File: config.mk
export PLATFORM = asap7
export DESIGN_NAME = fwd_operand_unit_flat
export DESIGN_NICKNAME = d
export VERILOG_FILES = /design/src/rtl/fwd_operand_unit_pkg.sv /design/src/rtl/fwd_operand_unit_if.sv /design/src/rtl/fwd_operand_unit_prio_sel.sv /design/src/rtl/fwd_operand_unit.sv /design/src/flat_wrapper.sv
export SDC_FILE = /design/constraint.sdc
export NUM_CORES = 1
export LEC_CHECK = 0
export BUFFER_PORTS_ARGS = -buffer_cell BUFx2_ASAP7_75t_R
export CAP_MARGIN = 40
export CORE_ASPECT_RATIO = 0.75
export CORE_MARGIN = 1.2
export CORE_UTILIZATION = 49
export CORNER = TC
export DETAILED_ROUTE_END_ITERATION = 16
export GPL_TIMING_DRIVEN = 0
export PLACE_DENSITY = 0.94
export SETUP_SLACK_MARGIN = 15.0
export SKIP_CTS_REPAIR_TIMING = 1
export SLEW_MARGIN = 20
export SYNTH_ARGS = -nofsm -noshare
export SYNTH_HDL_FRONTEND = slang
export SYNTH_SLANG_ARGS = --single-unit
File: constraint.sdc
# times in ps, capacitances in fF
create_clock -name clk -period 340 [get_ports clk]
set_clock_uncertainty 10 [all_clocks]
set_input_delay 34 -clock clk [delete_from_list [all_inputs] [get_ports clk]]
set_output_delay 34 -clock clk [all_outputs]
set_load 2 [all_outputs]
File: src/rtl/fwd_operand_unit_pkg.sv
// Shared types and helpers for the operand-forwarding unit (package fwd_pkg).
package fwd_pkg;

    typedef enum logic {
        FWD_IDLE  = 1'b0,
        FWD_STALL = 1'b1
    } fwd_state_e;

    localparam int unsigned FWD_SRC_RF = 0;

    // op_src encodes "register file" plus one code per forwarding source.
    function automatic int unsigned fwd_sw(input int unsigned num_src);
        return $clog2(num_src + 1);
    endfunction

endpackage

File: src/rtl/fwd_operand_unit_if.sv
// Issue/operand bundle between the hazard pipeline and fwd_operand_unit.
interface fwd_operand_unit_if
    import fwd_pkg::*;
#(
    parameter int unsigned XLEN    = 32,
    parameter int unsigned AW      = 5,
    parameter int unsigned NUM_SRC = 3
);
    localparam int unsigned SW = fwd_sw(NUM_SRC);

    logic                    issue_valid;
    logic                    issue_ready;
    logic [AW-1:0]           rs_addr;
    logic [XLEN-1:0]         rf_data;
    logic [NUM_SRC-1:0]      src_we;
    logic [NUM_SRC*AW-1:0]   src_rd;
    logic [NUM_SRC*XLEN-1:0] src_data;
    logic [NUM_SRC-1:0]      src_rdy;
    logic                    op_valid;
    logic [XLEN-1:0]         op_data;
    logic [SW-1:0]           op_src;
    logic                    stall;
    logic                    timeout_err;

    modport master (
        output issue_valid, rs_addr, rf_data, src_we, src_rd, src_data, src_rdy,
        input  issue_ready, op_valid, op_data, op_src, stall, timeout_err
    );

    modport slave (
        input  issue_valid, rs_addr, rf_data, src_we, src_rd, src_data, src_rdy,
        output issue_ready, op_valid, op_data, op_src, stall, timeout_err
    );

endinterface

File: src/rtl/fwd_operand_unit_prio_sel.sv
// Combinational match and youngest-first priority select (module fwd_prio_sel).
module fwd_prio_sel
    import fwd_pkg::*;
#(
    parameter int unsigned XLEN    = 32,
    parameter int unsigned AW      = 5,
    parameter int unsigned NUM_SRC = 3,
    parameter int unsigned SW      = fwd_sw(NUM_SRC)
) (
    input  logic [AW-1:0]           rs_addr,
    input  logic [XLEN-1:0]         rf_data,
    input  logic [NUM_SRC-1:0]      src_we,
    input  logic [NUM_SRC*AW-1:0]   src_rd,
    input  logic [NUM_SRC*XLEN-1:0] src_data,
    input  logic [NUM_SRC-1:0]      src_rdy,
    output logic [SW-1:0]           win_code,
    output logic [XLEN-1:0]         sel_data,
    output logic                    not_ready
);

    logic found;

    always_comb begin
        found     = 1'b0;
        win_code  = SW'(FWD_SRC_RF);
        sel_data  = rf_data;
        not_ready = 1'b0;
        if (rs_addr == '0) begin
            sel_data = '0;
        end else begin
            // First hit from index 0 wins, so an older ready producer never masks a younger pending one.
            for (int unsigned i = 0; i < NUM_SRC; i++) begin
                if (!found && src_we[i] && (src_rd[i*AW +: AW] == rs_addr)) begin
                    found     = 1'b1;
                    win_code  = SW'(i + 1);
                    sel_data  = src_data[i*XLEN +: XLEN];
                    not_ready = ~src_rdy[i];
                end
            end
        end
    end

endmodule

File: src/rtl/fwd_operand_unit.sv
// Operand-forwarding unit: priority select, load-use stall FSM, registered operand.
// Optional FWD_STATS_EN adds fwd_hit_cnt / stall_cyc_cnt counters.
module fwd_operand_unit
    import fwd_pkg::*;
#(
    parameter int unsigned XLEN      = 32,
    parameter int unsigned AW        = 5,
    parameter int unsigned NUM_SRC   = 3,
    parameter int unsigned MAX_STALL = 4
) (
    input  logic                clk,
    input  logic                rst_n,
    fwd_operand_unit_if.slave   bus
`ifdef FWD_STATS_EN
    ,
    output logic [31:0]         fwd_hit_cnt,
    output logic [31:0]         stall_cyc_cnt
`endif
);

    localparam int unsigned SW = fwd_sw(NUM_SRC);
    localparam int unsigned CW = $clog2(MAX_STALL + 1);

    logic [SW-1:0]   win_code;
    logic [XLEN-1:0] sel_data;
    logic            not_ready;
    logic            hazard;
    logic            accept;

    fwd_prio_sel #(
        .XLEN    (XLEN),
        .AW      (AW),
        .NUM_SRC (NUM_SRC),
        .SW      (SW)
    ) u_prio_sel (
        .rs_addr   (bus.rs_addr),
        .rf_data   (bus.rf_data),
        .src_we    (bus.src_we),
        .src_rd    (bus.src_rd),
        .src_data  (bus.src_data),
        .src_rdy   (bus.src_rdy),
        .win_code  (win_code),
        .sel_data  (sel_data),
        .not_ready (not_ready)
    );

    assign hazard          = bus.issue_valid & not_ready;
    assign accept          = bus.issue_valid & ~hazard;
    assign bus.issue_ready = accept;
    assign bus.stall       = hazard;

    fwd_state_e      state_q, state_d;
    logic [CW-1:0]   stall_cnt_q, stall_cnt_d;
    logic            timeout_q, timeout_d;
    logic            op_valid_q, op_valid_d;
    logic [XLEN-1:0] op_data_q, op_data_d;
    logic [SW-1:0]   op_src_q, op_src_d;

    always_comb begin
        state_d     = state_q;
        stall_cnt_d = stall_cnt_q;
        unique case (state_q)
            FWD_IDLE: begin
                if (hazard) begin
                    state_d     = FWD_STALL;
                    stall_cnt_d = CW'(1);
                end
            end
            FWD_STALL: begin
                // Covers both an accept and a withdrawn issue; a new younger pending match keeps counting.
                if (!hazard) begin
                    state_d     = FWD_IDLE;
                    stall_cnt_d = '0;
                end else if (stall_cnt_q != CW'(MAX_STALL)) begin
                    stall_cnt_d = stall_cnt_q + CW'(1);
                end
            end
            default: begin
                state_d     = FWD_IDLE;
                stall_cnt_d = '0;
            end
        endcase
        timeout_d = timeout_q | (stall_cnt_d == CW'(MAX_STALL));
    end

    always_comb begin
        op_valid_d = 1'b0;
        op_data_d  = op_data_q;
        op_src_d   = op_src_q;
        if (accept) begin
            op_valid_d = 1'b1;
            op_data_d  = sel_data;
            op_src_d   = win_code;
        end
    end

    always_ff @(posedge clk or negedge rst_n) begin
        if (!rst_n) begin
            state_q     <= FWD_IDLE;
            stall_cnt_q <= '0;
            timeout_q   <= 1'b0;
            op_valid_q  <= 1'b0;
            op_data_q   <= '0;
            op_src_q    <= '0;
        end else begin
            state_q     <= state_d;
            stall_cnt_q <= stall_cnt_d;
            timeout_q   <= timeout_d;
            op_valid_q  <= op_valid_d;
            op_data_q   <= op_data_d;
            op_src_q    <= op_src_d;
        end
    end

    assign bus.op_valid    = op_valid_q;
    assign bus.op_data     = op_data_q;
    assign bus.op_src      = op_src_q;
    assign bus.timeout_err = timeout_q;

`ifdef FWD_STATS_EN
    logic [31:0] fwd_hit_cnt_q, fwd_hit_cnt_d;
    logic [31:0] stall_cyc_cnt_q, stall_cyc_cnt_d;

    always_comb begin
        fwd_hit_cnt_d   = fwd_hit_cnt_q;
        stall_cyc_cnt_d = stall_cyc_cnt_q;
        if (accept && (win_code != SW'(FWD_SRC_RF))) begin
            fwd_hit_cnt_d = fwd_hit_cnt_q + 32'd1;
        end
        if (hazard) begin
            stall_cyc_cnt_d = stall_cyc_cnt_q + 32'd1;
        end
    end

    always_ff @(posedge clk or negedge rst_n) begin
        if (!rst_n) begin
            fwd_hit_cnt_q   <= '0;
            stall_cyc_cnt_q <= '0;
        end else begin
            fwd_hit_cnt_q   <= fwd_hit_cnt_d;
            stall_cyc_cnt_q <= stall_cyc_cnt_d;
        end
    end

    assign fwd_hit_cnt   = fwd_hit_cnt_q;
    assign stall_cyc_cnt = stall_cyc_cnt_q;
`endif

endmodule

File: src/flat_wrapper.sv
// flat-port wrapper written by rule: the top's interface ports become plain ports
module fwd_operand_unit_flat import fwd_pkg::*;
#(
    parameter int unsigned XLEN      = 32,
    parameter int unsigned AW        = 5,
    parameter int unsigned NUM_SRC   = 3,
    parameter int unsigned MAX_STALL = 4
)
  (clk, rst_n, bus_issue_valid, bus_rs_addr, bus_rf_data, bus_src_we, bus_src_rd, bus_src_data, bus_src_rdy, bus_issue_ready, bus_op_valid, bus_op_data, bus_op_src, bus_stall, bus_timeout_err);
  fwd_operand_unit_if #(.XLEN(XLEN), .AW(AW), .NUM_SRC(NUM_SRC)) bus_i ();
  input  logic clk;
  input  logic rst_n;
  input wire logic [$bits(bus_i.issue_valid)-1:0] bus_issue_valid;
  input wire logic [$bits(bus_i.rs_addr)-1:0] bus_rs_addr;
  input wire logic [$bits(bus_i.rf_data)-1:0] bus_rf_data;
  input wire logic [$bits(bus_i.src_we)-1:0] bus_src_we;
  input wire logic [$bits(bus_i.src_rd)-1:0] bus_src_rd;
  input wire logic [$bits(bus_i.src_data)-1:0] bus_src_data;
  input wire logic [$bits(bus_i.src_rdy)-1:0] bus_src_rdy;
  output wire logic [$bits(bus_i.issue_ready)-1:0] bus_issue_ready;
  output wire logic [$bits(bus_i.op_valid)-1:0] bus_op_valid;
  output wire logic [$bits(bus_i.op_data)-1:0] bus_op_data;
  output wire logic [$bits(bus_i.op_src)-1:0] bus_op_src;
  output wire logic [$bits(bus_i.stall)-1:0] bus_stall;
  output wire logic [$bits(bus_i.timeout_err)-1:0] bus_timeout_err;
  assign bus_i.issue_valid = bus_issue_valid;
  assign bus_i.rs_addr = bus_rs_addr;
  assign bus_i.rf_data = bus_rf_data;
  assign bus_i.src_we = bus_src_we;
  assign bus_i.src_rd = bus_src_rd;
  assign bus_i.src_data = bus_src_data;
  assign bus_i.src_rdy = bus_src_rdy;
  assign bus_issue_ready = bus_i.issue_ready;
  assign bus_op_valid = bus_i.op_valid;
  assign bus_op_data = bus_i.op_data;
  assign bus_op_src = bus_i.op_src;
  assign bus_stall = bus_i.stall;
  assign bus_timeout_err = bus_i.timeout_err;
  fwd_operand_unit #(.XLEN(XLEN), .AW(AW), .NUM_SRC(NUM_SRC), .MAX_STALL(MAX_STALL)) u_core (.clk(clk), .rst_n(rst_n), .bus(bus_i));
endmodule
==> impl_metrics.env, run 1 <==
export IMPL_seq_area_frac_synth_pct=28.95
export IMPL_initial_core_util_pct=51.02
export IMPL_gp_congestion=0.5806
export IMPL_worst_r2r_path_depth=4
export IMPL_fin_nets=791
export IMPL_ys_types=35
export IMPL_powerDensity_mw_per_mm2=5609
export IMPL_synth_warnings=1
export IMPL_crit_family="buffers and inverters"
export IMPL_fin_crit_ps=319.9
export IMPL_min_delay_path_class="in -> async"
export IMPL_p_comb_share_pct=43.3
export IMPL_ys_flop_type="DFFASRHQNx1"
export IMPL_clock_sinks=40
export IMPL_p_int_uw=265.7
export IMPL_critPathMostFrequentCell="BUFx6f"
export IMPL_status="finished, violations left"
export IMPL_place_area_um2=69.94
export IMPL_start_kind="primary input"
export IMPL_p_leak_uw=0.05530
export IMPL_grt_usage_pct=11.64
export IMPL_violations="hold timing"
export IMPL_async_flop_share_pct=100.0
export IMPL_wl_um=1614
export IMPL_cp_depth=10
export IMPL_grt_pass1_vias=4997
export IMPL_htree_levels=2
export IMPL_slowest_stage="AND4x1"
export IMPL_syn_avg_cell_area_um2=0.1385
export IMPL_crit_required_ps=296
export IMPL_synth_top_area_share_pct=28.95
export IMPL_drt_vias_per_instance=7.552
export IMPL_slew_headroom_pct=43.46
export IMPL_swShare_pct=34.80
export IMPL_drtPass1Iterations=4
export IMPL_grt_pass1_wl_um=2420
export IMPL_worstPathMaxFanout=5
export IMPL_die_x_um=14.34
export IMPL_path_cells="BUFx3 > XNOR2x2 > AND4x1 > BUFx6f > AND3x1 > AO211x2 > NAND2x1 > BUFx6f > INVx1 > BUFx2"
export IMPL_tightest_slew_ps=180.9
export IMPL_power_frac_seq_pct=34.9
export IMPL_vias=5279
export IMPL_drtIter0Drc=125
export IMPL_numCtsBuffers=5
export IMPL_antenna_left=0
export IMPL_critPathBufInv=5
export IMPL_ys_seq_elements=40
export IMPL_crit_type="in -> out"
export IMPL_drv_slew=0
export IMPL_clkPwrFrac_pct=21.7
export IMPL_period_share_pct=94.08
export IMPL_crit_path_end_kind="output port"
export IMPL_hold_viol=4
export IMPL_synth_cells=378
export IMPL_area_growth_pct=38.75
export IMPL_io_pins=195
export IMPL_port_buffers=192
export IMPL_wire_per_inst_um=2.309
export IMPL_grt_start_max_net_pins=41
export IMPL_grt_overflow=0
export IMPL_drc_errors=0
export IMPL_cts_clk_slew_worst_paths_ps=24
export IMPL_rsz0062_at_grt="no"
export IMPL_synth_area_um2=52.37
export IMPL_fmax_mhz=3126
export IMPL_fin_ws_ps=20.12
export IMPL_core_area_um2=102.6
export IMPL_synth_largest_area_cell="DFFASRHQNx1"
export IMPL_drv_cap=0
export IMPL_slowest_delay_ps=33
export IMPL_setup_violations=0
export IMPL_cts_buffer_depth=2
export IMPL_diodes=0
export IMPL_synthTopCellsByArea="DFFASRHQNx1 29%, AO22x1 12%, OA31x2 10%"
export IMPL_peakVddDrop_v=0.001661
export IMPL_holdWs_ps=-4.476
export IMPL_fp_dieH_um=11.35
export IMPL_tritoncts="done"
export IMPL_place_ws_ps=-31.12
export IMPL_die_area_um2=162.8
export IMPL_clockRootBuffer="BUFx4"
export IMPL_dp_hpwl_um=1310
export IMPL_rows=32
export IMPL_final_area_um2=72.67
export IMPL_net_switching_power_uw=141.9
export IMPL_drive_above_1_share_pct=54.02
export IMPL_clk_latency_ps=56
export IMPL_critPathArrivalTime_ps=276
per-stage QoR:
step | std cells | utilization, % | total power, uW | hold slack (ps) | setup TNS [ps]
after floorplan | 417 | - | 250.3 | 2.837 | 0
final | 699 | 70.80 | 407.6 | -4.476 | 0
after detailed placement | 673 | 68.14 | 316.7 | 58.30 | -440.6
after global placement | 673 | 68.14 | 313.1 | 57.91 | -235.7
after global routing | 699 | 70.80 | 421.3 | 0.4878 | 0
after CTS | 681 | 68.98 | 402.5 | -2.838 | -59.40
power by group through the flow:
stage	Sequential [uW]	Clock (uW)	Combinational [uW]
after floorplan	144	0	106
after global placement	145	0	168
after detailed placement	146	0	171
after CTS	142	88.7	171
after global routing	143	92.9	185
final	142	88.6	177
per-layer routing:
metal  wire (um)  global-route usage (%)  vias to the layer above  part of all wire, %
M3           703                   22.35                      562                   44
M1             -                       -                     1906                    -
M5            98                   3.826                        0                  6.1
M4           287                   6.271                      104                   18
M6             0                       0                        0                    0
M2           525                   24.61                     2707                   33
M7             0                       0                        -                    0
path summary, 6_finish.rpt:
kind	startpoint	slack, ps	endpoint
worst max-delay path	bus_rs_addr[3]	20	bus_stall
worst min-delay path	rst_n	-4	u_core.bus.op_data[21]
worst max register to register	u_core.stall_cnt_q[1]	124	u_core.stall_cnt_q[2]
worst min register to register	u_core.bus.op_data[27]	57	u_core.bus.op_data[27]
max in group asynchronous	rst_n	288	u_core.bus.op_data[9]
min in group clk	bus_src_data[26]	9	u_core.bus.op_data[26]
registers in the layout (all words and copies together), names as in the netlist:
signal	count
u_core.bus.op_valid	1
u_core.bus.op_src	2
u_core.stall_cnt_q	3
u_core.bus.op_data	32
u_core.state_q	1
u_core.bus.timeout_err	1
area by class of cell:
| type | instances | area, um2 |
|---|---|---|
| Inverter | 52 | 2.274 |
| Timing Repair Buffer | 210 | 15.62 |
| Clock buffer | 6 | 0.6853 |
| Clock inverter | 2 | 0.1750 |
| Fill cell | 533 | 29.98 |
| Multi-Input combinational cell | 248 | 31.61 |
| Buffer | 37 | 3.528 |
| Tie cell | 40 | 1.750 |
| Sequential cell | 40 | 15.16 |
| Tap cell | 64 | 1.866 |
synth_stat cells (4+ instances only):
cell,count
XOR2x2,6
AO21x1,35
OA31x2,24
INVx1,52
AO22x1,49
OR3x1,42
AND4x1,4
AO32x2,29
OA22x2,8
XNOR2x2,9
AND2x2,4
BUFx3,4
AND3x1,4
NAND2x1,5
BUFx6f,7
AO32x1,5
DFFASRHQNx1,40
BUFx2,25
layout by cell type (no fill, tap or decap), drive strengths merged, types with 2 or more instances in the layout:
cell type and n:
BUF 253, INV 54, AO22 49, OR3 42, DFFASRHQN 40, TIEHI 40
AO21 36, AO32 34, OA31 24, XNOR2 11, OA22 8, XOR2 6
NAND2 6, AND4 4, AND2 4, AND3 4, AOI21 3, AND5 3
OA211 2, AOI22 2, AO211 2, OR4 2
cells by family after synthesis:
| kind of cell | Yosys count | synth area share (%) |
|---|---|---|
| AO/OA/AOI/OAI | 163 | 42.51 |
| XOR/XNOR | 17 | 5.262 |
| buffers and inverters | 89 | 10.94 |
| flip-flops | 40 | 28.95 |
| other | 1 | 0.08352 |
| AND/OR/NAND/NOR | 68 | 12.25 |
No activity file was read; power rests on OpenSTA's default activity.
==> run 2, diff against run 1 <==
--- a/config.mk
+++ b/config.mk
@@ -9,7 +9,7 @@
 export CAP_MARGIN = 40
 export CORE_ASPECT_RATIO = 0.75
 export CORE_MARGIN = 1.2
-export CORE_UTILIZATION = 49
+export CORE_UTILIZATION = 48
 export CORNER = TC
 export DETAILED_ROUTE_END_ITERATION = 16
 export GPL_TIMING_DRIVEN = 0
@@ -19,4 +19,6 @@
 export SLEW_MARGIN = 20
 export SYNTH_ARGS = -nofsm -noshare
 export SYNTH_HDL_FRONTEND = slang
+export SYNTH_HIERARCHICAL = 1
+export SYNTH_MINIMUM_KEEP_SIZE = 0
 export SYNTH_SLANG_ARGS = --single-unit
==> constraint.sdc (replaced) <==
# times in ps, capacitances in fF
create_clock -name clk -period 340 [get_ports clk]
set_clock_uncertainty 10 [all_clocks]
set_input_delay 34 -clock clk [delete_from_list [all_inputs] [get_ports clk]]
set_output_delay 34 -clock clk [all_outputs]
set_load 0.5 [all_outputs]
==> impl_metrics.env, run 2 <==
export IMPL_fin_ws_ps=-8.931
export IMPL_grt_pass1_wl_um=2344
export IMPL_drv_cap=0
export IMPL_final_common_cell="BUFx2"
export IMPL_fin_util_pct=73.17
export IMPL_seq_area_frac_synth_pct=31.25
export IMPL_tightest_slew_ps=171.6
export IMPL_vias=5160
export IMPL_fmax_mhz=2866
export IMPL_swShare_pct=31.05
export IMPL_critPathArrivalTime_ps=305
export IMPL_tritoncts="done"
export IMPL_die_x_um=14.01
export IMPL_powerDensity_mw_per_mm2=5722
export IMPL_p_int_uw=279.2
export IMPL_async_flop_share_pct=100.0
export IMPL_period_share_pct=102.6
export IMPL_rsz0062_at_grt="yes"
export IMPL_drtIter0Drc=87
export IMPL_fin_crit_ps=348.9
export IMPL_drive_above_1_share_pct=54.86
export IMPL_gp_congestion=0.6012
export IMPL_syn_avg_cell_area_um2=0.1204
export IMPL_clockRootBuffer="BUFx4"
export IMPL_violations="hold timing, setup timing"
export IMPL_antenna_left=0
export IMPL_area_growth_pct=45.85
export IMPL_die_area_um2=155.6
export IMPL_wl_m3_um=718
export IMPL_ff2ff_setup_slack_ps=137
export IMPL_timing_rr_start="u_core/stall_cnt_q[2]"
export IMPL_ys_types=31
export IMPL_largest_register_ffs=32
export IMPL_drtPass1Iterations=4
export IMPL_worst_r2r_path_depth=4
export IMPL_core_area_um2=96.72
export IMPL_peakVddDrop_v=0.002109
export IMPL_drt_m2_wl_um=498
export IMPL_synth_area_um2=48.52
export IMPL_ys_seq_elements=40
export IMPL_status="finished, violations left"
export IMPL_grt_usage_pct=11.82
export IMPL_drv_slew=0
export IMPL_io_pins=195
export IMPL_power_frac_seq_pct=34.3
export IMPL_worstPathMaxFanout=5
export IMPL_synthTopCellsByArea="DFFASRHQNx1 31%, AO21x1 13%, AND3x1 12%"
export IMPL_crit_type="in -> out"
export IMPL_crit_path_end_kind="output port"
export IMPL_wl_um=1589
export IMPL_synth_largest_area_cell="DFFASRHQNx1"
export IMPL_clkPwrFrac_pct=23.3
export IMPL_fin_nets=825
export IMPL_drt_vias_per_instance=7.059
export IMPL_slew_headroom_pct=46.36
export IMPL_place_area_um2=66.51
export IMPL_net_switching_power_uw=125.7
export IMPL_initial_core_util_pct=50.17
export IMPL_synth_common_cells="70 x AO21x1, 66 x AND3x1, 43 x INVx1"
export IMPL_cts_buffer_depth=2
export IMPL_synth_cells=403
export IMPL_hold_viol=15
export IMPL_diodes=0
export IMPL_clk_latency_ps=55
export IMPL_final_area_um2=70.77
export IMPL_htree_levels=2
export IMPL_synth_top_area_share_pct=31.25
export IMPL_grt_overflow=0
export IMPL_drc_errors=0
export IMPL_holdWs_ps=-4.213
export IMPL_p_leak_uw=0.06248
export IMPL_ys_flop_type="DFFASRHQNx1"
export IMPL_crit_required_ps=296
export IMPL_r2r_end="u_core/bus.timeout_err"
export IMPL_crit_start="bus_rs_addr[4]"
export IMPL_rows=31
export IMPL_grt_pass1_vias=4788
export IMPL_p_comb_share_pct=42.5
export IMPL_synth_most_common_cell="AO21x1"
export IMPL_route_m4_wl_um=258
export IMPL_start_kind="primary input"
export IMPL_dp_hpwl_um=1302
export IMPL_min_delay_path_class="in -> async"
export IMPL_finalSetupTns_ps=-8.931
export IMPL_wire_per_inst_um=2.174
export IMPL_synth_warnings=34
export IMPL_cts_clk_slew_worst_paths_ps=26
export IMPL_port_buffers=193
export IMPL_numCtsBuffers=5
export IMPL_fp_dieH_um=11.11
export IMPL_clock_sinks=40
export IMPL_setup_violations=1
export IMPL_grt_start_max_net_pins=41
export IMPL_final_cell_mix="211 x BUFx2, 70 x AO21x1, 65 x AND3x1"
[run 2: worst max-delay path by stage]
stage / cells after the start / endpoint / slack (ps)
5_1_grt: 12 / bus_issue_ready / -17
3_5_place_dp: 13 / bus_issue_ready / -73
3_3_place_gp: 13 / bus_issue_ready / -70
4_1_cts: 13 / bus_issue_ready / -73
2_1_floorplan: 11 / bus_issue_ready / -3
6_report: 12 / bus_issue_ready / -9
[run 2: kinds of logic after synthesis]
logic type | synth area share [%]
XOR/XNOR | 5.349
flip-flops | 31.25
buffers and inverters | 10.82
other | 0.09014
AND/OR/NAND/NOR | 22.45
AO/OA/AOI/OAI | 30.05
[run 2: final cells by class]
class / instances / area [um2]
tie: 40 / 1.750
buffer: 37 / 3.397
inverter: 44 / 1.983
clock inverter: 1 / 0.07290
timing repair buffer: 221 / 17.23
fill: 518 / 25.95
tap: 62 / 1.808
multi-input combinational: 279 / 28.50
clock buffer: 7 / 0.8602
sequential: 40 / 15.16
[run 2: per-layer routing]
layer | part of all wire (%) | GRT usage, % | vias to the layer above
M7 | 0.13 | 0.1877 | -
M1 | - | - | 1935
M5 | 6.9 | 5.022 | 2
M4 | 16 | 6.074 | 106
M3 | 45 | 22.20 | 507
M2 | 31 | 24.82 | 2608
M6 | 0 | 0 | 2
[run 2: power by group through the flow]
stage | Sequential (uW) | Clock [uW] | Combinational (uW)
3_5_place_dp | 142 | 0 | 162
5_1_grt | 140 | 98.2 | 180
3_3_place_gp | 142 | 0 | 159
2_1_floorplan | 141 | 0 | 96.7
6_report | 139 | 94.3 | 172
4_1_cts | 139 | 94.5 | 162
[run 2: stage by stage]
step	std cells	worst slack, ps	total power, uW
floorplan	442	-3.021	237.8
global placement	697	-69.62	300.4
finish	731	-8.931	405.0
detailed placement	697	-73.02	303.7
CTS	705	-73.50	395.3
global route	731	-17.05	417.7
[run 2: critical path, cell delays in order]
cell	delay, ps
BUFx12f	14
XOR2x2	25
OR4x1	37
OR3x1	36
BUFx6f	23
OR3x1	31
AOI21x1	18
INVx2	17
NAND2x2	20
BUFx6f	22
INVx3	7
BUFx3	16
==> run 3, diff against run 2 <==
--- a/config.mk
+++ b/config.mk
@@ -9,7 +9,7 @@
 export CAP_MARGIN = 40
 export CORE_ASPECT_RATIO = 0.75
 export CORE_MARGIN = 1.2
-export CORE_UTILIZATION = 48
+export CORE_UTILIZATION = 49
 export CORNER = TC
 export DETAILED_ROUTE_END_ITERATION = 16
 export GPL_TIMING_DRIVEN = 0
@@ -19,6 +19,4 @@
 export SLEW_MARGIN = 20
 export SYNTH_ARGS = -nofsm -noshare
 export SYNTH_HDL_FRONTEND = slang
-export SYNTH_HIERARCHICAL = 1
-export SYNTH_MINIMUM_KEEP_SIZE = 0
 export SYNTH_SLANG_ARGS = --single-unit
==> impl_metrics.env, run 3 (synthesized netlist as in run 1, its figures left out) <==
export IMPL_crit_required_ps=296
export IMPL_fillers=536
export IMPL_p_leak_uw=0.05481
export IMPL_route_m4_wl_um=277
export IMPL_drive_above_1_share_pct=53.87
export IMPL_critPathArrivalTime_ps=281
export IMPL_status="finished, violations left"
export IMPL_peakVddDrop_v=0.001650
export IMPL_drtPass1Iterations=4
export IMPL_numCtsBuffers=5
export IMPL_place_area_um2=69.94
export IMPL_grt_usage_pct=11.64
export IMPL_die_area_um2=162.8
export IMPL_regArea_um2=15.16
export IMPL_drt_m2_wl_um=532
export IMPL_period_share_pct=95.56
export IMPL_tritoncts="done"
export IMPL_grt_pass1_wl_um=2420
export IMPL_wl_m3_um=704
export IMPL_area_growth_pct=38.34
export IMPL_final_common_cell="BUFx2"
export IMPL_grt_overflow=0
export IMPL_clk_latency_ps=56
export IMPL_wl_um=1613
export IMPL_grt_start_max_net_pins=41
export IMPL_drc_errors=0
export IMPL_clock_sinks=40
export IMPL_holdWs_ps=-5.792
export IMPL_gp_congestion=0.5806
export IMPL_crit_family="buffers and inverters"
export IMPL_cts_clk_slew_worst_paths_ps=24
export IMPL_drtIter0Drc=105
export IMPL_rows=32
export IMPL_die_x_um=14.34
export IMPL_slowest_stage="AND4x1"
export IMPL_min_delay_path_class="in -> async"
export IMPL_diodes=0
export IMPL_port_buffers=192
export IMPL_fmax_mhz=3078
export IMPL_powerDensity_mw_per_mm2=5482
export IMPL_setup_violations=0
export IMPL_antenna_left=0
export IMPL_tightest_slew_ps=183.1
export IMPL_slowest_delay_ps=33
export IMPL_dp_hpwl_um=1310
export IMPL_multi_input_area_um2=31.61
export IMPL_top_layer="M5"
export IMPL_drv_cap=0
export IMPL_path_cells="BUFx2 > XNOR2x2 > AND4x1 > BUFx6f > AND3x1 > AO211x2 > AO21x2 > BUFx6f > INVx1 > BUFx2"
export IMPL_violations="hold timing"
export IMPL_core_area_um2=102.6
export IMPL_hold_viol=4
export IMPL_initial_core_util_pct=51.02
export IMPL_fin_nets=789
export IMPL_worstPathMaxFanout=5
export IMPL_grt_pass1_vias=4997
export IMPL_slew_headroom_pct=42.79
export IMPL_drt_vias_per_instance=7.587
export IMPL_power_uw=397.2
export IMPL_start_kind="primary input"
export IMPL_htree_levels=2
export IMPL_rsz0062_at_grt="yes"
export IMPL_crit_type="in -> out"
export IMPL_fin_util_pct=70.58
export IMPL_critPathBufInv=5
export IMPL_io_pins=195
export IMPL_fin_crit_ps=324.9
export IMPL_largest_register_ffs=32
export IMPL_vias=5288
export IMPL_cts_buffer_depth=2
export IMPL_final_area_um2=72.45
export IMPL_wire_per_inst_um=2.314
export IMPL_drv_slew=0
export IMPL_fp_dieH_um=11.35
export IMPL_final_cell_mix="216 x BUFx2, 52 x INVx1, 49 x AO22x1"
export IMPL_crit_path_end_kind="output port"
export IMPL_clockRootBuffer="BUFx4"
-- run 3: area by class of cell --
class / count / share of cell area (%)
multi-input combinational: 248 / 43.63
buffer: 37 / 4.870
inverter: 52 / 3.139
sequential: 40 / 20.93
clock inverter: 2 / 0.2415
clock buffer: 6 / 0.9459
tie: 40 / 2.415
tap: 64 / 2.576
timing repair buffer: 208 / 21.25
-- run 3: final timing paths --
| kind | from | end | slack [ps] | cells past startpoint |
|---|---|---|---|---|
| max | bus_rs_addr[3] | bus_issue_ready | 15 | 10 |
| max reg2reg | u_core.stall_cnt_q[1] | u_core.stall_cnt_q[2] | 124 | 4 |
| min | rst_n | u_core.bus.op_data[21] | -6 | 1 |
| max in group asynchronous | rst_n | u_core.bus.op_data[27] | 287 | 1 |
| min in group clk | bus_src_data[26] | u_core.bus.op_data[26] | 10 | 3 |
| min reg2reg | u_core.bus.op_data[27] | u_core.bus.op_data[27] | 57 | 2 |
-- run 3: through the flow --
stage	hold slack, ps	setup WS (ps)	setup TNS (ps)	std cells
after floorplan	2.837	35.39	0	417
after global placement	57.91	-20.74	-228.9	673
after detailed placement	58.30	-27.89	-433.8	673
after CTS	-2.838	-28.31	-52.99	681
after global routing	0.4878	10.42	0	697
final	-5.792	15.11	0	697
-- run 3: metal layers --
metal  up-vias  track usage [%]
M7           -                0
M6           0                0
M5           0            3.826
M1        1902                -
M3         543            22.35
M2        2743            24.61
M4         100            6.271
-- run 3: worst reg2reg max path: stages (launching register included) --
cell and delay [ps]:
DFFASRHQNx1 85, NOR2x1 28, XNOR2x2 33, AND4x1 31, AO21x1 17
-- run 3: where the power goes --
| part | total (uW) | switching [uW] | leakage, uW | internal, uW |
|---|---|---|---|---|
| combinational | 167 | 72.2 | 0.0470 | 94.3 |
| sequential | 142 | 11.0 | 0.00675 | 131 |
| clock | 88.2 | 48.9 | 0.00104 | 39.3 |
| total | 397 | 132 | 0.0548 | 265 |
